<file path="src/rtl/adder_ctrl_pkg.sv">
// Shared definitions for the slice-serial adder controller: FSM encoding,
// slice width and index sizing.
package adder_ctrl_pkg;

  localparam int SLICE_W = 2;

  typedef enum logic [1:0] {
    ST_IDLE = 2'd0,
    ST_RUN  = 2'd1,
    ST_DONE = 2'd2
  } state_t;

  // Slice index register width; a single slice still needs one bit.
  function automatic int idx_width(input int slices);
    return (slices > 1) ? $clog2(slices) : 1;
  endfunction

endpackage

</file>
<file path="src/rtl/adder2_cin.sv">
// Combinational 2-bit adder slice with carry-in, shared across all passes.
module adder2_cin
  import adder_ctrl_pkg::*;
(
  input  logic [SLICE_W-1:0] a,
  input  logic [SLICE_W-1:0] b,
  input  logic               cin,
  output logic [SLICE_W-1:0] sum,
  output logic               carry_out
);

  assign {carry_out, sum} = {1'b0, a} + {1'b0, b} + {{SLICE_W{1'b0}}, cin};

endmodule

</file>
<file path="src/rtl/adder_seq_ctrl.sv">
// Sequences one 2-bit adder slice over WIDTH-bit operands, LSB slice first,
// with valid/ready handshakes on both the operand and result sides.
module adder_seq_ctrl
  import adder_ctrl_pkg::*;
#(
  parameter int WIDTH = 8
) (
  input  logic             clk,
  input  logic             rst_n,
  input  logic             in_valid,
  output logic             in_ready,
  input  logic [WIDTH-1:0] in_a,
  input  logic [WIDTH-1:0] in_b,
  input  logic             in_cin,
  output logic             out_valid,
  input  logic             out_ready,
  output logic [WIDTH-1:0] out_sum,
  output logic             out_cout,
  output logic             busy
);

  localparam int SLICES = WIDTH / SLICE_W;
  localparam int IDX_W  = idx_width(SLICES);
  localparam logic [IDX_W-1:0] LAST_IDX = IDX_W'(SLICES - 1);

  if (WIDTH < SLICE_W || (WIDTH % SLICE_W) != 0) begin : g_bad_width
    $error("adder_seq_ctrl: WIDTH must be even and >= 2");
  end

  state_t             state;
  state_t             state_next;
  logic [IDX_W-1:0]   idx;
  logic               carry;
  logic [WIDTH-1:0]   a_reg;
  logic [WIDTH-1:0]   b_reg;
  logic [SLICE_W-1:0] slice_a;
  logic [SLICE_W-1:0] slice_b;
  logic [SLICE_W-1:0] slice_sum;
  logic               slice_cout;
  logic               accept;
  logic               last;

  assign accept = in_valid && in_ready;
  assign last   = (idx == LAST_IDX);

  // State register
  always_ff @(posedge clk or negedge rst_n) begin
    if (!rst_n) begin
      state <= ST_IDLE;
    end else begin
      state <= state_next;
    end
  end

  // Next-state logic
  always_comb begin
    state_next = state;
    case (state)
      ST_IDLE: if (in_valid) state_next = ST_RUN;
      ST_RUN:  if (last)     state_next = ST_DONE;
      ST_DONE: if (out_ready) state_next = ST_IDLE;
      default: state_next = ST_IDLE;
    endcase
  end

  // Handshake and status outputs
  always_comb begin
    in_ready  = 1'b0;
    out_valid = 1'b0;
    busy      = 1'b0;
    case (state)
      ST_IDLE: in_ready = 1'b1;
      ST_RUN:  busy = 1'b1;
      ST_DONE: begin
        out_valid = 1'b1;
        busy      = 1'b1;
      end
      default: in_ready = 1'b0;
    endcase
  end

  // Operand capture; only consumed in RUN, so no reset is needed.
  always_ff @(posedge clk) begin
    if (accept) begin
      a_reg <= in_a;
      b_reg <= in_b;
    end
  end

  always_comb begin
    slice_a = '0;
    slice_b = '0;
    for (int i = 0; i < SLICES; i++) begin
      if (idx == IDX_W'(i)) begin
        slice_a = a_reg[i*SLICE_W +: SLICE_W];
        slice_b = b_reg[i*SLICE_W +: SLICE_W];
      end
    end
  end

  adder2_cin u_slice (
    .a         (slice_a),
    .b         (slice_b),
    .cin       (carry),
    .sum       (slice_sum),
    .carry_out (slice_cout)
  );

  // Slice sequencing: carry chains through the register between passes.
  always_ff @(posedge clk or negedge rst_n) begin
    if (!rst_n) begin
      idx      <= '0;
      carry    <= 1'b0;
      out_sum  <= '0;
      out_cout <= 1'b0;
    end else begin
      case (state)
        ST_IDLE: begin
          if (accept) begin
            carry <= in_cin;
            idx   <= '0;
          end
        end
        ST_RUN: begin
          carry <= slice_cout;
          for (int i = 0; i < SLICES; i++) begin
            if (idx == IDX_W'(i)) out_sum[i*SLICE_W +: SLICE_W] <= slice_sum;
          end
          if (last) out_cout <= slice_cout;
          else      idx <= idx + 1'b1;
        end
        default: ;
      endcase
    end
  end

endmodule

</file>
<file path="config.mk">
export PLATFORM = asap7
export DESIGN_NAME = adder_seq_ctrl
export DESIGN_NICKNAME = d
export VERILOG_FILES = /design/src/rtl/adder_ctrl_pkg.sv /design/src/rtl/adder2_cin.sv /design/src/rtl/adder_seq_ctrl.sv
export SDC_FILE = /design/constraint.sdc
export NUM_CORES = 1
export LEC_CHECK = 0
export ABC_AREA = 1
export BUFFER_PORTS_ARGS = -buffer_cell BUFx2_ASAP7_75t_R
export CELL_PAD_IN_SITES_DETAIL_PLACEMENT = 0
export CELL_PAD_IN_SITES_GLOBAL_PLACEMENT = 1
export CORE_MARGIN = 2.5
export CORE_UTILIZATION = 40
export CORNER = TC
export DETAILED_ROUTE_END_ITERATION = 7
export PLACE_DENSITY = 0.79
export SLEW_MARGIN = 30
export SYNTH_ARGS = -nofsm -noshare
export SYNTH_HDL_FRONTEND = slang
export SYNTH_SLANG_ARGS = --single-unit
export TNS_END_PERCENT = 30
</file>
<file path="constraint.sdc">
# times in ps, capacitances in fF
create_clock -name clk -period 680 [get_ports clk]
set_input_delay 68 -clock clk [delete_from_list [all_inputs] [get_ports clk]]
set_output_delay 68 -clock clk [all_outputs]
set_load 0.5 [all_outputs]
</file>
* Word-level counts from Yosys, hierarchy flattened *
Cells that the tools add are included.

storage, ports and cells
  input bits = 21
  word-level logic and storage cells = 55
  register bits after elaboration = 30
  output and inout bits = 12

operators by class
  reductions and logical operators = 12
  equality and inequality tests = 10
  mux-type cells = 20
  $add $sub $neg = 3

operators with widths
  cell                   number
  $mux W2                13
  $ne A2 B2 Y1 const B   5
  $reduce_and A2 Y1      5
  $eq A2 B2 Y1 const B   3
  $pmux W2 S3            1
  $reduce_and A3 Y1      2
  $eq A2 B1 Y1 const B   2
  $logic_not A2 Y1       2
  $mux W1                4
  $pmux W2 S2            1
  $add A2 B2 Y3          1
  $add A3 B1 Y3          1
  $add A2 B1 Y2 const B  1
  $pmux W1 S2            1
  $reduce_bool A2 Y1     1
  $reduce_or A2 Y1       1
  $logic_and A1 B1 Y1    1

* Depth between registers and ports, before layout *
Gate-level depths: netlist of the first run.

  word-level depth = 8
  gate-level depth with buffers = 11
  gate-level depth less buffers = 10

* By module *
From an unflattened synthesis of the first run, not the netlist that was laid out.

second synthesis, totals
  cell total of the unflattened synthesis = 174
  area total of the unflattened synthesis = 24.261 um^2

modules (own cells, without submodules)
  module          times used  area an instance (um^2)  sequential area each (um^2)  cells each
  adder_seq_ctrl  1           23.561                   9.973                        168
  adder2_cin      1           0.700                    0.000                        6

* Worst setup path after synthesis of the first run *
Ideal clock, no wire load.

  kind = flip-flop to flip-flop
  from = register idx[0]
  to = register out_sum[5]
  arrival time = 312.3 ps
  library setup time = 23.3 ps
  stages on the path, launching flop included = 12
  required time = 656.7 ps
  setup slack = 344.3 ps
  clock period less this slack = 335.7 ps
  path buffers = 1
  cells stage by stage = DFFASRHQNx1 > BUFx6f > INVx1 > NOR2x1 > AOI22x1 > NAND2x1 > FAx1 > INVx1 > FAx1 > INVx1 > NAND3x1 > NAND2x1

between the ends
  longest elaborated chain between the ends = 7
  elaborated cells between the ends (all ways) = 15
  classes of those cells = 2 x add/sub; 3 x eq/ne; 8 x mux; 2 x reduce/logical

ends and longest elaborated chain
  element                          line                   source
  from (decl)                      adder_seq_ctrl.sv:32   logic [IDX_W-1:0] idx;
  from (signal assigned)           adder_seq_ctrl.sv:130  else idx <= idx + 1'b1;
  $logic_not A2 Y1                 adder_seq_ctrl.sv:94   if (idx == IDX_W'(i)) begin
  $mux W2 (4 in series)            adder_seq_ctrl.sv:94
  $add A2 B2 Y3                    adder2_cin.sv:12       assign {carry_out, sum} = {1'b0, a} + {1'b0, b} + {{SLICE_W{1'b0}}, cin};
  $add A3 B1 Y3                    adder2_cin.sv:12
  to (signal, indexed assignment)  adder_seq_ctrl.sv:127  if (idx == IDX_W'(i)) out_sum[i*SLICE_W +: SLICE_W] <= slice_sum;
  to (decl)                        adder_seq_ctrl.sv:17   output logic [WIDTH-1:0] out_sum,

Parallel ways exist; a longest one is shown, timed or not.
A chain may end at the register's enable or synchronous reset.

* Worst setup path after layout of the first run *
  from = register idx[0]
  to = register out_sum[1]

between the ends
  longest elaborated chain between the ends = 7
  elaborated cells between the ends (all ways) = 15
  classes of those cells = 2 x add/sub; 3 x eq/ne; 8 x mux; 2 x reduce/logical

ends and longest elaborated chain
  element                line
  $logic_not A2 Y1       adder_seq_ctrl.sv:94, adder_seq_ctrl.sv:127
  $mux W2 (4 in series)  adder_seq_ctrl.sv:94
  $add A2 B2 Y3          adder2_cin.sv:12
  $add A3 B1 Y3          adder2_cin.sv:12

Parallel ways exist; a longest one is shown, timed or not.

==> results of run 1 <==
final cells by class:
type	count	area share, %
inverters	33	5.51
repair buffers	32	8.32
multi-input cells	102	40.1
flip-flops and latches	30	35.6
clock buffers	8	2.55
tie cells	14	2.18
well taps	56	5.82
worst register-to-register path, delay by kind of cell, from the launching register on:
kind | cells | stage delay [ps]
AO/OA/AOI/OAI | 1 | 29
adder cells (fa/ha/maj) | 2 | 84
flip-flops | 1 | 96
AND/OR/NAND/NOR | 4 | 84
buffers and inverters | 3 | 73
how the worst min path moves through the flow:
| stage | startpoint | endpoint | slack, ps | cells past startpoint |
|---|---|---|---|---|
| floorplan | rst_n | carry | 47 | 0 |
| global placement | b_reg[7] | b_reg[7] | 53 | 1 |
| detailed placement | b_reg[2] | b_reg[2] | 53 | 1 |
| CTS | rst_n | carry | 15 | 1 |
| global route | rst_n | carry | 14 | 1 |
| finish | rst_n | out_sum[6] | 17 | 1 |
cell usage after synthesis (4+ instances only):
master,number
AO21x1,5
AOI21x1,27
AOI22x1,4
BUFx12f,4
DFFASRHQNx1,14
DFFHQNx1,16
INVx1,30
NAND2x1,17
NAND3x1,4
NOR2x1,24
NOR2x2,6
routing by layer:
layer | global-route usage, % | vias to the layer above
M1 | - | 600
M2 | 6.77 | 715
M3 | 5.27 | 52
M4 | 2.47 | 17
M5 | 1.16 | 0
M6 | 0 | 0
M7 | 0 | -
cell families after synthesis:
family          count (synthesis)  synth area share (%)
buf+inv                        41                  12.8
simple gates                   61                  25.9
flops                          30                  40.9
compound gates                 39                  18.5
fa+ha+maj                       2                  1.67
other cells                     1                 0.179
stage by stage:
step / instance area [sq um] / setup slack (ps) / hold WS (ps) / utilization [%]
2_1_floorplan: 24.9 / 344 / 46.8 / -
3_3_place_gp: 27.3 / 304 / 52.8 / 46.8
3_5_place_dp: 27.3 / 298 / 53.3 / 46.8
4_1_cts: 28.1 / 295 / 15.0 / 48.1
5_1_grt: 28.1 / 275 / 13.6 / 48.1
6_report: 28.1 / 296 / 16.5 / 48.1
==> metrics.cfg, run 1 <==
[timing]
finalCritPeriodShare_pct = 56.4
hold_violations = 0
finalClockSkew_ps = 4.57
tightest_slew_ps = 206
max_freq_mhz = 2610
period_needed_ps = 384
setup_tns_ps = 0
slew_violations = 0
rsz0062_at_grt = false
setup_viol = 0
relSlewSlack_pct = 35.7

[worst_setup_path]
reg2reg_from = idx[0]
crit_chain = INVx1, NOR2x1, AOI22x1, NAND2x1, FAx1, INVx1, FAx1, INVx1, NAND3x1, NAND2x1
path_depth = 10
worst-r2r-cell-count = 10
slowest_delay_ps = 96
cpMaxStageDelayCell = DFFASRHQNx1
critPathLaunchType = flop
critPathArrivalTime_ps = 417
cp_max_fo = 6
crit_path_frequent_cell = INVx1
endpoint_kind = flop
r2r_setup_slack_ps = 296
crit_required_ps = 713
r2r-end = out_sum[1]
crit_buf_inv = 3
crit_start = idx[0]
crit_family = flip-flops
worstSetupEndpoint = out_sum[1]
path_class = reg2reg

[floorplan]
die_h_microns = 12.8
core_sq_um = 58.4
dieArea_sq_um = 164
die_w_microns = 12.8
ios = 33
initial_core_util_pct = 41.8
core.rowCount = 28

[global_route]
grt_pass1_wl_microns = 666
grt_pass1_vias = 1407
grt_max_degree = 35
overflow = 0
grt_usage_pct = 3.17

[routing]
finalWirelength_microns = 387
highest_layer = M5
m2_length_microns = 164
route.detailed.drc = 0
wl_per_cell_microns = 1.41
drt_iter0_drc = 22
vias = 1384
wl_m4_microns = 52
wl_m3_microns = 155
first_pass_iters = 2
antenna_left = 0
drt-vias-per-instance = 5.03

[final_layout]
drive_gt1_share_pct = 25.1
layout_commonest_cell = BUFx2
n_fill_cell = 343
fin_nets = 241
area_delta_synth_final_pct = 15.1
multi_input_area_sq_um = 11.2
num_antenna_cells = 0
mostFrequentLayoutCells = BUFx2 (37), INVx1 (30), AOI21x1 (27), NOR2x1 (24), NAND2x1 (17)
stdcell_count = 275
regArea_sq_um = 9.97

[clocking]
hold_buffers = 0
clockBufferDepth = 2
clock_latency_ps = 51
cts_tree = built
path_clk_slew_ps = 30
cts_setup_buffers = 0
clockRootBuffer = BUFx2
cts_resized = 0
clock-sinks = 30
cts_buffers = 5
htreeDepth = 2

[synth]
syn_area_sq_um = 24.4
async_flop_share_pct = 46.7
yosysTopAreaCell = DFFASRHQNx1
synth.yosys.warnings = 1
syn_avg_cell_area_sq_um = 0.140
syn_inst = 174
synth_cell_types = 25
synth_area_leaders = DFFASRHQNx1 (22%), DFFHQNx1 (19%), AOI21x1 (13%), NOR2x1 (8.6%), NAND2x1 (6.1%)
synthFlopType = DFFHQNx1
yosysTopAreaCellShare_pct = 21.8
yosysSeqAreaShare_pct = 40.9
ys_ff_latch = 30

[job]
cap_violations = 0

[placement]
hpwl_microns = 320
placedCellCount = 267
portBuffers = 32
gp_congestion = 0.520

[hold_path]
min_path_type = in2async

[outcome]
status = complete, no violations

Power of run 1 is left out: the tool's default activity adds up to more than one toggle a clock period on the data nets, which glitch-free logic cannot reach.
==> run 2: changes to the inputs <==
--- a/config.mk
+++ b/config.mk
@@ -5,7 +5,7 @@
 export SDC_FILE = /design/constraint.sdc
 export NUM_CORES = 1
 export LEC_CHECK = 0
-export ABC_AREA = 1
+export ABC_AREA = 0
 export BUFFER_PORTS_ARGS = -buffer_cell BUFx2_ASAP7_75t_R
 export CELL_PAD_IN_SITES_DETAIL_PLACEMENT = 0
 export CELL_PAD_IN_SITES_GLOBAL_PLACEMENT = 1
@@ -13,7 +13,7 @@
 export CORE_UTILIZATION = 40
 export CORNER = TC
 export DETAILED_ROUTE_END_ITERATION = 7
-export PLACE_DENSITY = 0.79
+export PLACE_DENSITY = 0.8
 export SLEW_MARGIN = 30
 export SYNTH_ARGS = -nofsm -noshare
 export SYNTH_HDL_FRONTEND = slang
==> constraint.sdc (replaced) <==
# times in ps, capacitances in fF
create_clock -name clk -period 390 [get_ports clk]
set_input_delay 39 -clock clk [delete_from_list [all_inputs] [get_ports clk]]
set_output_delay 39 -clock clk [all_outputs]
set_load 0.5 [all_outputs]
==> run 2 against run 1 <==
Global-route usage is 0.36 points higher. Synthesized cell count decreased by 11%. Via count up 5.7%. Die area shrank 6.8%. Clock-buffer cell count did not move. Utilization rose by 3.7 points. Routed wire length up 9.8%. First-iteration DRC count up 64%. Cell count down 5.5%. Synthesized area shrank 11%. Critical path type unchanged. Critical endpoint is now out_sum[3]. Largest cell class is now registers.
==> metrics.cfg, run 2 <==
[floorplan]
dieArea_sq_um = 153  ; -6.8%
initial_core_util_pct = 42.4  ; +0.63 points
die_h_microns = 12.4  ; -3.5%
die_w_microns = 12.4  ; -3.5%
ios = 33  ; unchanged
core_sq_um = 51.2  ; -12%
core.rowCount = 26  ; -7.1%

[final_layout]
drive_gt1_share_pct = 34.6  ; +9.5 points
num_antenna_cells = 0  ; unchanged
multi_input_area_sq_um = 9.46  ; -16%
layout_commonest_cell = BUFx2
area_delta_synth_final_pct = 22.2
regArea_sq_um = 9.97  ; unchanged
fin_nets = 230  ; -4.6%
n_fill_cell = 292  ; -15%
mostFrequentLayoutCells = BUFx2 (39), AO21x1 (24), INVx1 (19), DFFHQNx1 (16)

[timing]
setup_ws_ps = 16.1  ; -280 ps
relSlewSlack_pct = 56.0  ; +20 points
slew_violations = 0  ; unchanged
finalCritPeriodShare_pct = 95.9  ; +39 points
finalClockSkew_ps = 3.74  ; -0.831 ps
period_needed_ps = 374  ; -9.62 ps
rsz0062_at_grt = false
hold_violations = 0  ; unchanged
max_freq_mhz = 2670  ; +2.6%
setup_tns_ps = 0  ; unchanged
tightest_slew_ps = 141  ; -65.2 ps
setup_viol = 0  ; unchanged

[synth]
synthAdderAreaFrac_pct = 1.88  ; +0.21 points
yosysTopAreaCell = DFFASRHQNx1
synth.yosys.warnings = 1  ; unchanged
syn_avg_cell_area_sq_um = 0.140  ; about the same
yosysSeqAreaShare_pct = 46.0  ; +5.1 points
synth_comb_area_leader = compound AO/OA/AOI/OAI gates
yosysTopAreaCellShare_pct = 24.5  ; +2.7 points
ys_ff_latch = 30  ; unchanged
synth_area_leaders = DFFASRHQNx1 (24%), DFFHQNx1 (22%), AO21x1 (9.7%), AOI21x1 (5.4%), NOR2x1 (5.2%)
synthSimpleGateAreaFrac_pct = 20.1  ; -5.8 points
async_flop_share_pct = 46.7  ; unchanged
synth_cell_types = 31  ; +24%
synthFlopType = DFFHQNx1
syn_area_sq_um = 21.7  ; -11%
synth_compound_area_share_pct = 20.9  ; +2.4 points
synth_xor_area_share_pct = 0.739  ; +0.74 points
synth_commonest_cells = AO21x1 (24), INVx1 (19), DFFHQNx1 (16)
syn_inst = 155  ; -11%
yosysMostFrequentCell = AO21x1

[routing]
wl_m4_microns = 59  ; +13%
drt-vias-per-instance = 5.63  ; +12%
antenna_left = 0  ; unchanged
m2_length_microns = 144  ; -12%
vias = 1463  ; +5.7%
route.detailed.drc = 0  ; unchanged
finalWirelength_microns = 425  ; +9.8%
highest_layer = M5
first_pass_iters = 4  ; +2
wl_per_cell_microns = 1.63  ; +16%
wl_m3_microns = 191  ; +23%
drt_iter0_drc = 36  ; +64%

[outcome]
status = complete, no violations

[clocking]
clock-sinks = 30  ; unchanged
path_clk_slew_ps = 29  ; about the same
cts_resized = 0  ; unchanged
clockBufferDepth = 2  ; unchanged
clock_latency_ps = 50  ; about the same
cts_buffers = 5  ; unchanged
cts_tree = built
clockRootBuffer = BUFx2
htreeDepth = 2  ; unchanged

[job]
cap_violations = 0  ; unchanged

[placement]
pre_cts_ws_ps = 4.31  ; -294 ps
portBuffers = 32  ; unchanged
hpwl_microns = 342  ; +6.9%
gp_congestion = 0.519  ; -0.23%

[global_route]
grt_usage_pct = 3.53  ; +0.36 points
grt_pass1_wl_microns = 687  ; +3.2%
overflow = 0  ; unchanged
grt_max_degree = 18  ; -49%
grt_pass1_vias = 1438  ; +2.2%

[hold_path]
min_path_type = in2async

[pwr]
power.density_nw_per_um2 = 21700
p_clk_share_pct = 10.6
p_leak_nw = 18.7
p_switching_mw = 0.223
seq_power_share_pct = 35.0
p_int_mw = 0.354
p_comb_share_pct = 54.4
vdd_ir_drop_max_mv = 4.39
switching_share_pct = 38.6

[worst_setup_path]
critPathLaunchType = flop
crit_required_ps = 422  ; -291 ps
cp_max_fo = 10  ; +4
critPathArrivalTime_ps = 406  ; -11 ps
path_class = reg2reg
r2r_setup_slack_ps = 16  ; -280 ps
endpoint_kind = flop

-- run 2: changes by cell type in the layout (fill, tap and decap cells not counted), moves of 6 or more --
cell,change
AO21x1,+19
AOI21x1,-17
NAND2x1,-13
INVx1,-11
NOR2x1,-11
BUFx3,+7
AND5x1,+6
NOR2x2,-6
-- run 2: worst paths after layout --
path                                  from          to  cells past startpoint
worst min register to register  out_sum[7]  out_sum[7]                      1
worst max-delay path                idx[0]  out_sum[3]                      8
worst max register to register      idx[0]  out_sum[3]                      8
max in group asynchronous            rst_n    out_cout                      2
worst min-delay path                 rst_n    state[0]                      2
min in group clk                   in_a[2]    a_reg[2]                      2
-- run 2: kinds of logic after synthesis --
family                     count (synthesis)
buffers and inverters                     31
adders and majority gates                  2
DFF                                       30
xor gates and xnor gates                   1
AOI/OAI and AO/OA                         45
and+or+nand+nor                           45
other                                      1
-- run 2: per-stage QoR --
stage               total power [mW]  std cells  instance area [sq um]  hold slack, ps  utilization, %
floorplan                      0.476        168                   22.3            17.8               -
global placement               0.513        250                   25.5            48.0            49.9
CTS                            0.575        259                   26.4            4.33            51.5
detailed placement             0.516        250                   25.5            48.2            49.9
finish                         0.576        260                   26.5            3.90            51.8
global route                   0.600        260                   26.5           0.622            51.8
-- run 2: area by class of cell --
class                   instances  share of cell area, %
inverters                      22                   3.85
clock buffers                   8                   2.86
tie cells                      14                   2.31
multi-input cells              93                   35.7
well taps                      52                   5.72
flip-flops and latches         30                   37.6
repair buffers                 41                   11.9
-- run 2: timing repair --
action / CTS / global route
hold endpoints to repair: 14 / 0
hold buffers: 1 / 0
setup buffers: 0 / 1
setup endpoints to repair: 0 / 3
-- run 2: layer usage --
layer / vias up / track usage, %
M1: 604 / -
M2: 745 / 6.45
M3: 93 / 6.38
M4: 21 / 2.93
M5: 0 / 1.74
M6: 0 / 0
M7: - / 0
-- run 2: worst max-delay path, stage by stage, from the launching register on --
cell,delay (ps)
DFFASRHQNx1,64
INVx1,31
OA211x2,51
AO21x1,29
FAx1,25
INVx1,17
FAx1,76
AND5x1,49
AOI21x1,13
-- run 2: power by group through the flow --
stage | clock [mW] | sequential [mW] | combinational, mW
after floorplan | 0 | 0.206 | 0.270
final | 0.0612 | 0.202 | 0.314
after detailed placement | 0 | 0.211 | 0.304
after CTS | 0.0619 | 0.207 | 0.306
after global routing | 0.0655 | 0.204 | 0.331
after global placement | 0 | 0.211 | 0.302
Power figures use the tool's default switching activity.
==> run 3: changes to the inputs <==
--- a/config.mk
+++ b/config.mk
@@ -10,10 +10,11 @@
 export CELL_PAD_IN_SITES_DETAIL_PLACEMENT = 0
 export CELL_PAD_IN_SITES_GLOBAL_PLACEMENT = 1
 export CORE_MARGIN = 2.5
-export CORE_UTILIZATION = 40
+export CORE_UTILIZATION = 44
 export CORNER = TC
 export DETAILED_ROUTE_END_ITERATION = 7
-export PLACE_DENSITY = 0.8
+export PLACE_DENSITY = 0.86
+export SETUP_SLACK_MARGIN = 15.0
 export SLEW_MARGIN = 30
 export SYNTH_ARGS = -nofsm -noshare
 export SYNTH_HDL_FRONTEND = slang
==> run 3 against run 2 <==
Global-route usage barely moved. Combinational power fell by 5%. Via count fell by 0.14%. Non-clock buffer count fell by 2. Sequential cell count did not move. Clock-buffer cell count fell by 2. Routed wire length fell by 2.4%. Die area fell by 5.5%. Clock skew rose by 0.81 ps. Cell count fell by 1.5%. Worst setup slack improved by 19 ps. Fmax rose by 5.4%. Critical path type unchanged.
==> metrics.cfg, run 3 (synthesized netlist as in run 2, its figures left out) <==
[floorplan]
ios = 33  ; unchanged
core.rowCount = 25  ; -3.8%
die_h_microns = 12.0  ; -2.8%
initial_core_util_pct = 46.1  ; +3.7 points
core_sq_um = 47.0  ; -8.1%
die_w_microns = 12.0  ; -2.8%
dieArea_sq_um = 145  ; -5.5%

[timing]
hold_violations = 0  ; unchanged
slew_violations = 0  ; unchanged
tightest_slew_ps = 122  ; -18.6 ps
finalCritPeriodShare_pct = 91.0  ; -4.9 points
setup_tns_ps = 0  ; unchanged
rsz0062_at_grt = false
finalClockSkew_ps = 4.55  ; +0.806 ps
setup_viol = 0  ; unchanged
period_needed_ps = 355  ; -19.0 ps
relSlewSlack_pct = 61.9  ; +5.8 points
max_freq_mhz = 2820  ; +5.4%

[clocking]
cts_resized = 0  ; unchanged
clockBufferDepth = 2  ; unchanged
clock_latency_ps = 50  ; about the same
cts_tree = built
htreeDepth = 2  ; unchanged
path_clk_slew_ps = 31  ; +3 ps
cts_buffers = 5  ; unchanged
clockRootBuffer = BUFx2
clock-sinks = 30  ; unchanged

[global_route]
grt_usage_pct = 3.49  ; -0.035 points
grt_pass1_vias = 1352  ; -6.0%
grt_max_degree = 30  ; +12
overflow = 0  ; unchanged
grt_pass1_wl_microns = 664  ; -3.3%

[routing]
first_pass_iters = 2  ; -2
drt-vias-per-instance = 5.71  ; +1.4%
vias = 1461  ; -0.14%
finalWirelength_microns = 415  ; -2.4%
antenna_left = 0  ; unchanged
drt_iter0_drc = 13  ; -64%
route.detailed.drc = 0  ; unchanged
wl_per_cell_microns = 1.62  ; -0.83%

[worst_setup_path]
crit_required_ps = 423  ; about the same
path_class = reg2reg
critPathArrivalTime_ps = 388  ; -18 ps
cp_max_fo = 12  ; +2
critPathLaunchType = flop
r2r_setup_slack_ps = 35  ; +19 ps
endpoint_kind = flop

[pwr]
power.density_nw_per_um2 = 22100  ; +1.5%
vdd_ir_drop_max_mv = 4.67  ; +6.3%
p_leak_nw = 18.7  ; -0.14%

[placement]
portBuffers = 32  ; unchanged
hpwl_microns = 339  ; -0.82%
gp_congestion = 0.495  ; -4.6%

[final_layout]
area_delta_synth_final_pct = 21.8
drive_gt1_share_pct = 33.5  ; -1.1 points
layout_commonest_cell = BUFx2
num_antenna_cells = 0  ; unchanged
fin_nets = 228  ; -0.87%
mostFrequentLayoutCells = BUFx2 (38), AO21x1 (24), INVx1 (20), DFFHQNx1 (16)
final_core_util_pct = 56.2  ; +4.4 points

[job]
cap_violations = 0  ; unchanged

[outcome]
status = complete, no violations

[hold_path]
min_path_type = in2async

==> run 3: layer usage <==
metal  up-vias  part of all wire, %  track usage (%)  routed length [microns]
M1         600                    -                -                        -
M2         765                   37             7.09                      154
M3          74                   44             5.86                      182
M4          22                   11             2.38                       46
M5           0                  7.5             2.01                       31
M6           0                    0                0                        0
M7           -                    0                0                        0
==> run 3: report_power, final <==
group          switching, mW  internal (mW)
sequential            0.0418          0.171
combinational          0.149          0.149
clock                 0.0322         0.0399
==> run 3: metrics by stage <==
step                      setup slack [ps]  instances  total power [mW]  hold WS (ps)  cell area [sq um]
after floorplan                       35.1        168             0.476          17.8               22.3
after global placement                19.6        246             0.508          47.5               25.3
after detailed placement              11.1        246             0.513          47.8               25.3
after CTS                             35.9        256             0.588          2.13               26.4
after global routing                  23.7        256             0.607         0.615               26.4
final                                 35.1        256             0.584          2.83               26.4
==> run 3: worst paths after layout <==
check	to	from	cells after the start
worst max-delay path	out_sum[3]	idx[1]	9
worst min-delay path	out_sum[5]	rst_n	2
worst max register to register	out_sum[3]	idx[1]	9
worst min register to register	out_sum[5]	out_sum[5]	1
max in group asynchronous	state[1]	rst_n	2
min in group clk	b_reg[5]	in_b[5]	2
==> run 3: what timing repair did <==
| item | CTS | global route |
|---|---|---|
| endpoints found under the setup margin | 3 | 0 |
| setup buffers | 1 | 0 |
| hold buffers | 1 | 0 |
| hold endpoints to repair | 14 | 0 |
==> run 3: layout make-up <==
cell class | instances | area [sq um]
clock buffer | 6 | 0.802
fill | 278 | 20.6
multi-input combinational | 93 | 9.46
tap | 50 | 1.46
sequential | 30 | 9.97
timing repair buffer | 39 | 2.99
inverter | 22 | 1.02
clock inverter | 2 | 0.117
tie | 14 | 0.612
==> run 3: critical path, stage by stage (launching register included) <==
cell and delay, ps:
DFFASRHQNx1 63, BUFx6f 25, NAND2x1 10, OA211x2 35, AO21x1 28, FAx1 25
INVx1 17, FAx1 73, AND5x1 47, AOI21x1 13
